[src/rtl/spi_slave_regif.sv]
// 3-wire SPI responder for the ADC configuration port: oversamples CSB/SCLK/SDIO in the
// clk domain and turns 24-bit frames into one-cycle register-file read/write strobes.
module spi_slave_regif #(
  parameter int SYNC_STAGES = 2
) (
  input  logic        clk,
  input  logic        rst,
  input  logic        csb_i,
  input  logic        sclk_i,
  input  logic        sdio_i,
  output logic        sdio_o,
  output logic        sdio_oe,
  output logic [12:0] reg_addr,
  output logic [7:0]  reg_wdata,
  output logic        reg_we,
  output logic        reg_re,
  input  logic [7:0]  reg_rdata,
  output logic        busy,
  output logic        abort
);

  typedef enum logic [2:0] {
    S_IDLE,
    S_HDR,
    S_RD_FETCH,
    S_RD_LATCH,
    S_RD_SHIFT,
    S_WR_DATA,
    S_DONE
  } state_t;

  state_t state_q, state_d;

  logic [SYNC_STAGES-1:0] csb_sync, sclk_sync, sdio_sync;
  logic csb_q, sdio_q, sclk_rise, sclk_fall;

  // Chains reset to 0 so that a CSB held low through reset never looks like a fresh
  // frame start: the FSM waits in DONE until CSB is genuinely seen high.
  // NOTE: sequential state uses non-blocking (<=) so every flop samples pre-edge values.
  always_ff @(posedge clk) begin
    if (rst) begin
      csb_sync  <= '0;
      sclk_sync <= '0;
      sdio_sync <= '0;
    end else begin
      csb_sync  <= {csb_sync[SYNC_STAGES-2:0], csb_i};
      sclk_sync <= {sclk_sync[SYNC_STAGES-2:0], sclk_i};
      sdio_sync <= {sdio_sync[SYNC_STAGES-2:0], sdio_i};
    end
  end

  assign csb_q     = csb_sync[SYNC_STAGES-1];
  assign sdio_q    = sdio_sync[SYNC_STAGES-1];
  assign sclk_rise = sclk_sync[SYNC_STAGES-2] & ~sclk_sync[SYNC_STAGES-1];
  assign sclk_fall = ~sclk_sync[SYNC_STAGES-2] & sclk_sync[SYNC_STAGES-1];

  logic [4:0]  cnt_q;
  logic        rw_q;
  logic [11:0] addr_sr;
  logic [6:0]  dat_sr;
  logic [7:0]  tx_sr;
  logic        oe_q;
  logic [12:0] addr_next;
  logic [7:0]  dat_next;

  assign addr_next = {addr_sr, sdio_q};
  assign dat_next  = {dat_sr, sdio_q};

  logic cnt_clr, cnt_inc, hdr_shift, hdr_done, dat_shift, wr_fire;
  logic rd_load, tx_drive, tx_stop, abort_d;

  always_ff @(posedge clk) begin
    if (rst) state_q <= S_DONE;
    else     state_q <= state_d;
  end

  // NOTE: every signal gets a default before the case so no latch is inferred.
  always_comb begin
    state_d   = state_q;
    cnt_clr   = 1'b0;
    cnt_inc   = 1'b0;
    hdr_shift = 1'b0;
    hdr_done  = 1'b0;
    dat_shift = 1'b0;
    wr_fire   = 1'b0;
    rd_load   = 1'b0;
    tx_drive  = 1'b0;
    tx_stop   = 1'b0;
    abort_d   = 1'b0;
    reg_re    = 1'b0;
    if (csb_q) begin
      state_d = S_IDLE;
      abort_d = state_q inside {S_HDR, S_RD_FETCH, S_RD_LATCH, S_RD_SHIFT, S_WR_DATA};
    end else begin
      case (state_q)
        S_IDLE: begin
          cnt_clr = 1'b1;
          state_d = S_HDR;
        end
        S_HDR: begin
          if (sclk_rise) begin
            cnt_inc   = 1'b1;
            hdr_shift = 1'b1;
            if (cnt_q == 5'd15) begin
              hdr_done = 1'b1;
              state_d  = rw_q ? S_RD_FETCH : S_WR_DATA;
            end
          end
        end
        S_RD_FETCH: begin
          reg_re  = 1'b1;
          cnt_inc = sclk_rise;
          state_d = S_RD_LATCH;
        end
        S_RD_LATCH: begin
          rd_load = 1'b1;
          cnt_inc = sclk_rise;
          state_d = S_RD_SHIFT;
        end
        S_RD_SHIFT: begin
          cnt_inc = sclk_rise;
          if (sclk_fall) begin
            if (cnt_q >= 5'd24) begin
              tx_stop = 1'b1;
              state_d = S_DONE;
            end else begin
              tx_drive = 1'b1;
            end
          end
        end
        S_WR_DATA: begin
          if (sclk_rise) begin
            cnt_inc   = 1'b1;
            dat_shift = 1'b1;
            if (cnt_q == 5'd23) begin
              wr_fire = 1'b1;
              state_d = S_DONE;
            end
          end
        end
        default: state_d = state_q;
      endcase
    end
  end

  always_ff @(posedge clk) begin
    if (rst) begin
      cnt_q     <= '0;
      rw_q      <= 1'b0;
      addr_sr   <= '0;
      dat_sr    <= '0;
      tx_sr     <= '0;
      oe_q      <= 1'b0;
      sdio_o    <= 1'b0;
      reg_addr  <= '0;
      reg_wdata <= '0;
      reg_we    <= 1'b0;
      abort     <= 1'b0;
      busy      <= 1'b0;
    end else begin
      reg_we <= wr_fire;
      abort  <= abort_d;
      busy   <= ~csb_q;
      if (cnt_clr)      cnt_q <= '0;
      else if (cnt_inc) cnt_q <= cnt_q + 5'd1;
      if (hdr_shift) begin
        addr_sr <= addr_next[11:0];
        if (cnt_q == 5'd0) rw_q <= sdio_q;
      end
      if (hdr_done)  reg_addr  <= addr_next;
      if (dat_shift) dat_sr    <= dat_next[6:0];
      if (wr_fire)   reg_wdata <= dat_next;
      if (rd_load)   tx_sr     <= reg_rdata;
      if (tx_drive) begin
        sdio_o <= tx_sr[7];
        tx_sr  <= {tx_sr[6:0], 1'b0};
        oe_q   <= 1'b1;
      end
      if (tx_stop || csb_q) oe_q <= 1'b0;
    end
  end

  // Gated by CSB directly so the pad is released in the same cycle CSB is seen high.
  assign sdio_oe = oe_q & ~csb_q;

endmodule
[config.mk]
export PLATFORM = asap7
export DESIGN_NAME = spi_slave_regif
export DESIGN_NICKNAME = d
export VERILOG_FILES = /design/src/rtl/spi_slave_regif.sv
export SDC_FILE = /design/constraint.sdc
export NUM_CORES = 1
export LEC_CHECK = 0
export BUFFER_PORTS_ARGS = -buffer_cell BUFx2_ASAP7_75t_R
export CAP_MARGIN = 20
export CORE_ASPECT_RATIO = 1.75
export CORE_UTILIZATION = 38
export CORNER = TC
export DETAILED_ROUTE_END_ITERATION = 7
export GPL_ROUTABILITY_DRIVEN = 0
export SYNTH_ARGS = -nofsm -noshare
export SYNTH_HDL_FRONTEND = slang
export SYNTH_SLANG_ARGS = --single-unit
[constraint.sdc]
# times in ps, capacitances in fF
create_clock -name clk -period 450 [get_ports clk]
set_input_delay 112.5 -clock clk [delete_from_list [all_inputs] [get_ports clk]]
set_output_delay 112.5 -clock clk [all_outputs]
set_load 0.5 [all_outputs]
# [Yosys cells after proc, flatten, opt, wreduce, memory -nomap -nowiden]
# Cells that the tools add are included.
[op_classes] add_sub_neg=1 magnitude_cmp=1 eq_ne=19 muxes=40 bitwise=6 reduce_logical=17
[op_table] operator="$mux 1" count=28
[op_table] operator="$mux 3" count=8
[op_table] operator="$pmux 3 s6" count=1
[op_table] operator="$mux 8" count=2
[op_table] operator="$reduce_and 7->1" count=2
[op_table] operator="$reduce_or 2->1" count=6
[op_table] operator="$ne 3x2->1 const B" count=3
[op_table] operator="$ne 3x3->1 const B" count=3
[op_table] operator="$reduce_bool 7->1" count=1
[op_table] operator="$eq 3x2->1 const B" count=2
[op_table] operator="$eq 3x3->1 const B" count=2
[op_table] operator="$ne 2x1->1 const B" count=3
[op_table] operator="$ne 2x2->1 const B" count=3
[op_table] operator="$reduce_bool 6->1" count=1
[op_table] operator="$add 5x1->5 const B" count=1
[op_table] operator="$eq 5x4->1 const B" count=1
[op_table] operator="$eq 5x5->1 const B" count=1
[op_table] operator="$ge 5x5->1 const B" count=1
[op_table] operator="$logic_not 5->1" count=1
[op_table] operator="$reduce_bool 5->1" count=1
[op_table] operator="$and 1x1->1" count=3
[op_table] operator="$eq 3x1->1 const B" count=1
[op_table] operator="$logic_not 3->1" count=1
[op_table] operator="$not 1->1" count=3
[op_table] operator="other kinds (5)" count=5
[word_totals] register_bits=68 input_bits=13 out_inout_bits=27 wordCells=102

# [Depth between registers and ports, before layout]
# Gate-level depths: netlist of the first run.
[depth] ltp_word=7 mapped_depth=9 depth_no_buf=5

# [Least setup slack after synthesis of the first run]
# OpenSTA, ideal clock, no wires.
[synth_path] kind="reg2reg" start="register state_q[2]" end="register cnt_q[2]" setup_ps=17.2 arrival_ps=271.3 t_required_ps=432.8 slack_ps=161.4 stages_incl_launch_ff=8 path_buffers=2 synth_period_minus_slack_ps=288.6 cell_sequence="DFFHQNx1 -> BUFx3 -> NOR2x1 -> OR5x1 -> BUFx2 -> OR3x1 -> XOR2x2 -> AND2x2"
[synth_via] elab_chain_len=4 word_cells_on_any_way=13 classes_between="5 x eq/ne; 4 x mux; 4 x reduce/logical"
[synth_lines] element="start, declared" line="32" source="state_t state_q, state_d;"
[synth_lines] element="start signal, assigned" line="74" source="else state_q <= state_d;"
[synth_lines] element="$eq 3x2->1, or another cell as far along" line="95" source="case (state_q)"
[synth_lines] element="$reduce_or 3->1 (no source line), or another cell as far along"
[synth_lines] element="$pmux 1 s2 / $mux 1 (equally long branches)" line="95, 91"
[synth_lines] element="$mux 1 / $reduce_or 2->1 (equally long branches)"
[synth_lines] element="end signal, assigned" line="165" source="else if (cnt_inc) cnt_q <= cnt_q + 5'd1;"
[synth_lines] element="end, declared" line="57" source="logic [4:0] cnt_q;"
# Several ways; a longest one is shown, not always the timed one.
# A chain may end at the register's enable or synchronous reset.

# [Worst setup path after layout of the first run]
[layout_path] start="register state_q[1]" end="output reg_re"
[layout_via] elab_chain_len=3
[layout_lines] element="$eq 3x2->1" line="95"
[layout_lines] element="$mux 1" line="95"
[layout_lines] element="$mux 1" line="91" source="if (csb_q) begin"
[layout_lines] element="end, declared" line="16" source="output logic reg_re,"
# No other way between the ends.

==> impl_metrics.yaml, run 1 <==
sta:
  final.setup_skew_ps: 4.16
  slew_headroom: 0.681
  max_freq_mhz: 2780
  slew_violations: 0
  setup-tns-final_ps: 0
  finalWorstSetupSlack_ps: 89.7
  hold_viol_final: 0
  finalSetupViolations: 0
  tightest_slew_ps: 102
  fin_worst_hold_slack_ps: 46.8
  grt_setup_unrepaired: "no"
  finalCritPeriodShare: 0.801
  fin_crit_ps: 360
routing:
  drt_iter0_drc: 78
  first_pass_iters: 3
  vias: 2776
  wl_per_cell_um: 1.48
  wl_m3_um: 350
  antenna_left: 0
  m4_length_um: 42
  route.detailed.drc: 0
  m2_length_um: 273
  wl_um: 697
  vias_per_cell: 5.91
logic_synthesis:
  ys_seq_elements: 68
  syn_nets: 342
  yosysSeqAreaShare: 0.459
  synthesis.area_um2: 43.2
  yosysUniqueCellTypes: 28
  yosysWarnings: 1
  syn-mean-instance-area_um2: 0.131
  netlist_instances: 329
clocking:
  cts_tree: "done"
  root_buffer: "BUFx4"
  clock_sinks: 68
  cts_inserted_buffers: 9
  clk_pin_slew_worst_paths_ps: 22
  clock_latency_ps: 62
  postCtsSetupBuffers: 0
  ctsResizeCount: 0
  cts_hold_buffers: 0
  cts_buffer_depth: 2
  htree_levels: 3
layout:
  num_antenna_cells: 0
  fillers: 594
  finalCoreUtilization: 0.447
  register_area_um2: 19.8
  final_area_um2: 49.2
  fin_nets: 377
  final_cell_count_no_fill: 470
  layout-drive-gt1-share: 0.375
  syn_to_final_growth_pct: 13.8
  multi_input_area_um2: 18.9
critical_path:
  worstSetupEndpointType: "output port"
  worst-path-buf-inv: 2
  max_stage_delay_ps: 85
  cp_slowest_cell: "DFFHQNx1"
  crit_fanout: 9
  worstPathCellList: "INVx1, AND4x1, BUFx2"
  path_delay_family: "flip-flops"
  worstSetupPathType: "register to output port"
  start_kind: "register"
  arrival_ps: 248
  cp.required_ps: 338
floorplanning:
  start_util: 0.393
  core-area_um2: 110
  die_width_um: 10.1
  die_h_um: 16.1
  pin_count: 40
  rows: 51
  die-area_um2: 162
power:
  p_leak_nw: 45.9
  pwr-share-clk: 0.295
  worst_ir_drop_vdd_mv: 2.06
  switching_share: 0.282
  p_switching_mw: 0.117
  total_power_mw: 0.416
  p_per_area_nw_per_um2: 8460
  combPwrFrac: 0.198
  p_seq_frac: 0.507
  p_int_mw: 0.299
global_routing:
  grt_pass1_vias: 2602
  overflow: 0
  grt.total_usage: 0.0545
  grt_first_pass_wirelength_um: 1140
  grt_max_degree: 27
status:
  status: "finished, final reports clean"
placed_design:
  dpl.cell_count: 455
  portBuffers: 39
  place_area_um2: 47.6
  hpwl_um: 495
  place_ws_ps: 125
job:
  cap_viol_max_count: 0
min_path:
  hold_path_class: "register to register"
## cell usage in the layout (no fill, tap or decap), types with 6 or more instances in the layout
cell type / count
DFFHQNx1: 68
INVx1: 57
OA211x2: 45
NAND2x1: 41
BUFx2: 40
OR3x1: 14
AND2x2: 11
OA21x2: 10
NOR2x1: 10
BUFx4: 9
AND3x1: 7
AO21x1: 6
OR2x2: 6
AOI21x1: 6
OAI21x1: 6
BUFx3: 6
## cell type report
type	count	area share
timing repair buffer	45	0.0684
multi-input combinational	183	0.384
tap	102	0.0604
clock buffer	15	0.0338
inverter	57	0.0507
sequential	68	0.403
## worst paths after layout
| kind | from | endpoint | slack, ps | cells past startpoint |
|---|---|---|---|---|
| max | state_q[1] | reg_re | 90 | 3 |
| min | sdio_sync[0] | sdio_sync[1] | 47 | 1 |
| min reg2reg | sdio_sync[0] | sdio_sync[1] | 47 | 1 |
| max reg2reg | state_q[2] | cnt_q[2] | 123 | 5 |
## layer usage
metal  part of all wire  global-route usage
M7                    0                   0
M6                    0                   0
M5                0.043              0.0253
M4                0.060              0.0229
M3                 0.50               0.107
M2                 0.39               0.112
## logic make-up (layout without fill, tap and decap cells)
logic type / Yosys count / count (layout) / share of synthesized area
xor+xnor: 2 / 2 / 0.00742
simple gates: 103 / 103 / 0.217
flops: 68 / 68 / 0.459
compound gates: 78 / 78 / 0.212
buf+inv: 78 / 117 / 0.105
## synth_stat cells, drive strengths merged
cell    instances  share of area
OR4             3         0.0071
OA211          45           0.12
NAND2          42          0.086
AO211           2          0.011
AO31            1         0.0054
NOR2           10          0.020
AOI211          1         0.0040
OR5             4          0.011
OAI21           6          0.016
OR3            14          0.028
AO32            1         0.0027
AOI21           6          0.016
AND4            4         0.0094
NAND3           1         0.0037
AND3            7          0.014
OA21           10          0.024
AND5            1         0.0027
DFFHQN         68           0.46
INV            57          0.058
AND2           11          0.022
AO21            6          0.012
XOR2            2         0.0074
BUF            21          0.047
OR2             6          0.012
## power groups by stage
stage	combinational (mW)	sequential [mW]	clock (mW)
final	0.0826	0.211	0.123
after global routing	0.0866	0.212	0.129
after CTS	0.0829	0.211	0.124
after detailed placement	0.0826	0.218	0
after global placement	0.0822	0.218	0
after floorplan	0.0894	0.206	0
## worst reg2reg max path, delay by kind of cell (launching register included)
kind / cells / stage delay (ps)
xor+xnor: 1 / 35
flops: 1 / 92
simple gates: 4 / 187
## flip-flops by register name, indices dropped and copies added, names as in the netlist, 3 cells and up
register   cells
dat_sr         7
cnt_q          5
state_q        3
tx_sr          8
addr_sr       12
reg_addr      13
reg_wdata      8
No activity file was read; power rests on OpenSTA's default activity.
==> run 2: changes to the inputs <==
- clock period: 450 -> 340 ps (I/O delays scaled with it)
==> run 2 against run 1 <==
Critical endpoint unchanged. Sequential cell count unchanged. Global-route usage increased by 0.29 points. Clock-buffer cell count decreased by 2. Sequential share of layout area decreased by 1.0 points. Final area increased by 2.7%. Wire length increased by 2.3%. Clock skew decreased by 0.24 ps.
==> impl_metrics.yaml, run 2 (same netlist as run 1, synthesis figures left out) <==
job:
  cap_viol_max_count: 0
routing:
  vias_per_cell: 5.91
  route.detailed.drc: 0
  drt_iter0_drc: 52
  vias: 2800
  antenna_left: 0
  first_pass_iters: 3
  wl_per_cell_um: 1.50
  wl_um: 713
min_path:
  whs_endpoint: "sdio_sync[0]"
  min_delay_path_depth: 2
  min_from: "sdio_i"
  hold_path_class: "primary input to register"
floorplanning:
  die_h_um: 16.1
  rows: 51
  die-area_um2: 162
  start_util: 0.393
  core-area_um2: 110
  die_width_um: 10.1
  pin_count: 40
layout:
  fillers: 602
  largest_reg_flops: 13
  num_antenna_cells: 0
  layout.cells.most_common: "DFFHQNx1"
  final_cell_mix: "DFFHQNx1, INVx1, OA211x2, NAND2x1, BUFx2"
  largest_register: "reg_addr"
  largest_registers: "reg_addr x13, addr_sr x12"
  layout-drive-gt1-share: 0.384
  syn_to_final_growth_pct: 16.9
  fin_nets: 380
sta:
  setup-tns-final_ps: 0
  slew_headroom: 0.711
  fin_crit_ps: 324
  max_freq_mhz: 3090
  final.setup_skew_ps: 3.91
  finalSetupViolations: 0
  slew_violations: 0
  finalCritPeriodShare: 0.953
  hold_viol_final: 0
  grt_setup_unrepaired: "no"
  tightest_slew_ps: 92.4
critical_path:
  rr_startpoint: "state_q[0]"
  crit_fanout: 9
  worstReg2RegEnd: "tx_sr[7]"
  cp.required_ps: 255
  reg2reg_depth: 5
  arrival_ps: 239
  start_kind: "register"
  r2r_setup_slack_ps: 50
  critPathLaunch: "state_q[1]"
  worstSetupPathType: "register to output port"
  worstSetupEndpointType: "output port"
power:
  worst_ir_drop_vdd_mv: 3.70
  p_leak_nw: 48.3
  p_per_area_nw_per_um2: 12600
  total_power_mw: 0.636
clocking:
  postCtsSetupBuffers: 0
  clock_latency_ps: 63
  clk_pin_slew_worst_paths_ps: 24
  cts_buffer_depth: 2
  clock_sinks: 68
  cts_tree: "done"
  cts_hold_buffers: 0
  htree_levels: 3
  root_buffer: "BUFx4"
  cts_inserted_buffers: 9
global_routing:
  grt_pass1_vias: 2867
  grt_first_pass_wirelength_um: 1220
  overflow: 0
  grt.total_usage: 0.0574
  grt_max_degree: 43
placed_design:
  portBuffers: 39
  hpwl_um: 508
status:
  status: "finished, final reports clean"
-- run 2: changes by cell type in the layout (fill, tap and decap cells not counted), moves of 2 or more --
cell,delta
BUFx24,+3
BUFx3,+2
BUFx4f,-3
INVx5,+2
-- run 2: area by class of cell --
type | count | area, um^2 | share of cell area
timing repair buffer | 48 | 3.69 | 0.0730
tap | 102 | 2.97 | 0.0588
inverter | 57 | 2.49 | 0.0493
multi-input combinational | 183 | 18.9 | 0.374
clock buffer | 13 | 2.35 | 0.0464
clock inverter | 3 | 0.321 | 0.00634
sequential | 68 | 19.8 | 0.392
-- run 2: worst max-delay path by stage --
stage                        endpoint  slack, ps  cells after the start
final                          reg_re         16                      3
after global routing           reg_re          7                      3
after CTS                      reg_re          6                      3
after detailed placement  reg_addr[7]         48                      6
after global placement       tx_sr[3]         51                      5
after floorplan              cnt_q[2]         51                      7
-- run 2: where the power goes --
group	internal (mW)	switching [mW]	total (mW)
clock network	0.146	0.0968	0.243
logic	0.0588	0.0595	0.118
registers	0.256	0.0187	0.275
total	0.461	0.175	0.636
-- run 2: worst max-delay path, cell delays in order, from the launching register on --
cell	delay [ps]
DFFHQNx2	83
INVx1	38
AND4x1	35
BUFx2	19
-- run 2: per-layer routing --
metal	vias up	global-route usage	routed length [um]	share of wire
M7	-	0	0	0
M6	0	0	0	0
M5	0	0.0301	38	0.053
M4	39	0.0180	43	0.060
M3	106	0.125	372	0.52
M2	1487	0.105	258	0.36
M1	1168	-	-	-
-- run 2: stage by stage --
| step | cell area [um^2] | hold slack, ps | util | setup slack, ps | instances |
|---|---|---|---|---|---|
| detailed placement | 47.9 | 49.5 | 0.435 | 48.3 | 458 |
| floorplan | 43.2 | 48.9 | - | 51.4 | 329 |
| global route | 50.6 | 33.8 | 0.459 | 7.20 | 474 |
| global placement | 47.9 | 49.1 | 0.435 | 50.9 | 458 |
| CTS | 50.5 | 35.6 | 0.459 | 6.28 | 474 |
| finish | 50.6 | 37.4 | 0.459 | 16.0 | 474 |
-- run 2: repair_timing --
action	4_1_cts	5_1_grt
hold endpoints to repair	0	0
setup endpoints to repair	0	1
resized for setup	0	1
==> run 3: changes to the inputs <==
--- a/config.mk
+++ b/config.mk
@@ -10,3 +10,3 @@
 export CORE_ASPECT_RATIO = 1.75
-export CORE_UTILIZATION = 38
+export CORE_UTILIZATION = 30
 export CORNER = TC
--- a/constraint.sdc
+++ b/constraint.sdc
@@ -4,2 +4,2 @@
 set_output_delay 85 -clock clk [all_outputs]
-set_load 0.5 [all_outputs]
+set_load 5 [all_outputs]
==> run 3 against run 2 <==
Global-route usage down 1.0 points. Cell count up 3.0%. Sequential share of layout area increased by 0.12 points. Final area shrank 0.32%. Non-clock buffer count is the same. Sequential cell count did not move. Fmax is 1.4% lower. Clock-buffer cell count is the same. Sequential power about the same. Clock skew rose by 0.31 ps.
==> impl_metrics.yaml, run 3 (same netlist as run 1, synthesis figures left out) <==
layout:
  largest_registers: "reg_addr x13, addr_sr x12"
  fin_nets: 380
  syn_to_final_growth_pct: 16.6
  num_antenna_cells: 0
  layout.cells.most_common: "DFFHQNx1"
  final_cell_mix: "DFFHQNx1, INVx1, OA211x2, NAND2x1, BUFx2"
  largest_register: "reg_addr"
  largest_reg_flops: 13
  layout-drive-gt1-share: 0.387
routing:
  route.detailed.drc: 0
  vias: 2768
  first_pass_iters: 2
  wl_um: 725
  vias_per_cell: 5.67
  antenna_left: 0
  drt_iter0_drc: 76
  wl_per_cell_um: 1.49
critical_path:
  worstPathCellList: "INVx2, AND4x1, BUFx2"
  r2r_setup_slack_ps: 34
  start_kind: "register"
  rr_startpoint: "state_q[2]"
  arrival_ps: 244
  cp.required_ps: 255
  max_stage_delay_ps: 85
  reg2reg_depth: 6
  worstSetupPathType: "register to output port"
  worstSetupEndpointType: "output port"
  worstReg2RegEnd: "reg_addr[9]"
  crit_fanout: 9
  cp_slowest_cell: "DFFHQNx2"
global_routing:
  grt_first_pass_wirelength_um: 1210
  grt_pass1_vias: 2759
  overflow: 0
  grt.total_usage: 0.0470
  grt_max_degree: 46
job:
  cap_viol_max_count: 0
clocking:
  cts_buffer_depth: 2
  cts_hold_buffers: 0
  cts_tree: "done"
  cts_inserted_buffers: 9
  clock_latency_ps: 63
  clk_pin_slew_worst_paths_ps: 24
  ctsResizeCount: 2
  postCtsSetupBuffers: 0
  clock_sinks: 68
  htree_levels: 3
  root_buffer: "BUFx4"
placed_design:
  portBuffers: 39
  hpwl_um: 513
sta:
  slew_violations: 0
  finalSetupViolations: 0
  tightest_slew_ps: 93.3
  fin_crit_ps: 329
  max_freq_mhz: 3040
  fin_worst_hold_slack_ps: 37.5
  hold_viol_final: 0
  setup-tns-final_ps: 0
  final.setup_skew_ps: 4.22
  slew_headroom: 0.708
  grt_setup_unrepaired: "no"
  finalCritPeriodShare: 0.967
min_path:
  min_from: "sclk_i"
  min_delay_path_depth: 2
  hold_path_class: "primary input to register"
  whs_endpoint: "sclk_sync[0]"
floorplanning:
  rows: 58
  die-area_um2: 198
  pin_count: 40
  start_util: 0.306
  die_h_um: 17.9
  core-area_um2: 141
  die_width_um: 11.1
power:
  p_int_mw: 0.426
  p_switching_mw: 0.173
  worst_ir_drop_vdd_mv: 2.95
  p_seq_frac: 0.463
  combPwrFrac: 0.202
  p_leak_nw: 47.3
  pwr-share-clk: 0.335
  p_per_area_nw_per_um2: 11900
  switching_share: 0.289
status:
  status: "finished, final reports clean"
[run 3: layout make-up]
class / count / area, um^2
sequential: 68 / 19.8
clock buffer: 13 / 1.88
fill: 714 / 90.8
inverter: 57 / 2.51
multi-input combinational: 183 / 18.9
clock inverter: 3 / 0.262
timing repair buffer: 48 / 3.63
tap: 116 / 3.38
[run 3: per-layer routing]
layer,global-route usage,wire length (um)
M2,0.0930,279
M3,0.0961,373
M4,0.0191,44
M5,0.0213,27
M6,0,0
M7,0,0
[run 3: how the worst max path moves through the flow]
stage | from | end | slack, ps
3_5_place_dp | state_q[2] | reg_addr[5] | 38
3_3_place_gp | state_q[2] | reg_addr[5] | 41
5_1_grt | state_q[1] | reg_re | 2
2_1_floorplan | state_q[2] | cnt_q[2] | 51
6_report | state_q[1] | reg_re | 11
4_1_cts | state_q[1] | reg_re | 9
[run 3: through the flow]
| step | util | std cells | power, mW | setup slack (ps) | instance area (um^2) |
|---|---|---|---|---|---|
| CTS | 0.357 | 488 | 0.601 | 8.88 | 50.4 |
| global route | 0.357 | 488 | 0.617 | 1.98 | 50.4 |
| finish | 0.357 | 488 | 0.599 | 11.2 | 50.4 |
| floorplan | - | 329 | 0.395 | 51.4 | 43.2 |
| detailed placement | 0.342 | 472 | 0.407 | 37.7 | 48.2 |
| global placement | 0.342 | 472 | 0.406 | 40.8 | 48.2 |
[run 3: critical path: cells and delay by family (launching register included)]
kind                   cells  cell delay (ps)
flip-flops                 1               85
buffers and inverters      2               58
AND/OR/NAND/NOR            1               36
[run 3: power groups by stage]
| stage | Combinational, mW | Clock (mW) | Sequential (mW) |
|---|---|---|---|
| after floorplan | 0.122 | 0 | 0.273 |
| final | 0.121 | 0.201 | 0.278 |
| after global placement | 0.119 | 0 | 0.287 |
| after detailed placement | 0.120 | 0 | 0.287 |
| after CTS | 0.121 | 0.203 | 0.278 |
| after global routing | 0.127 | 0.211 | 0.279 |
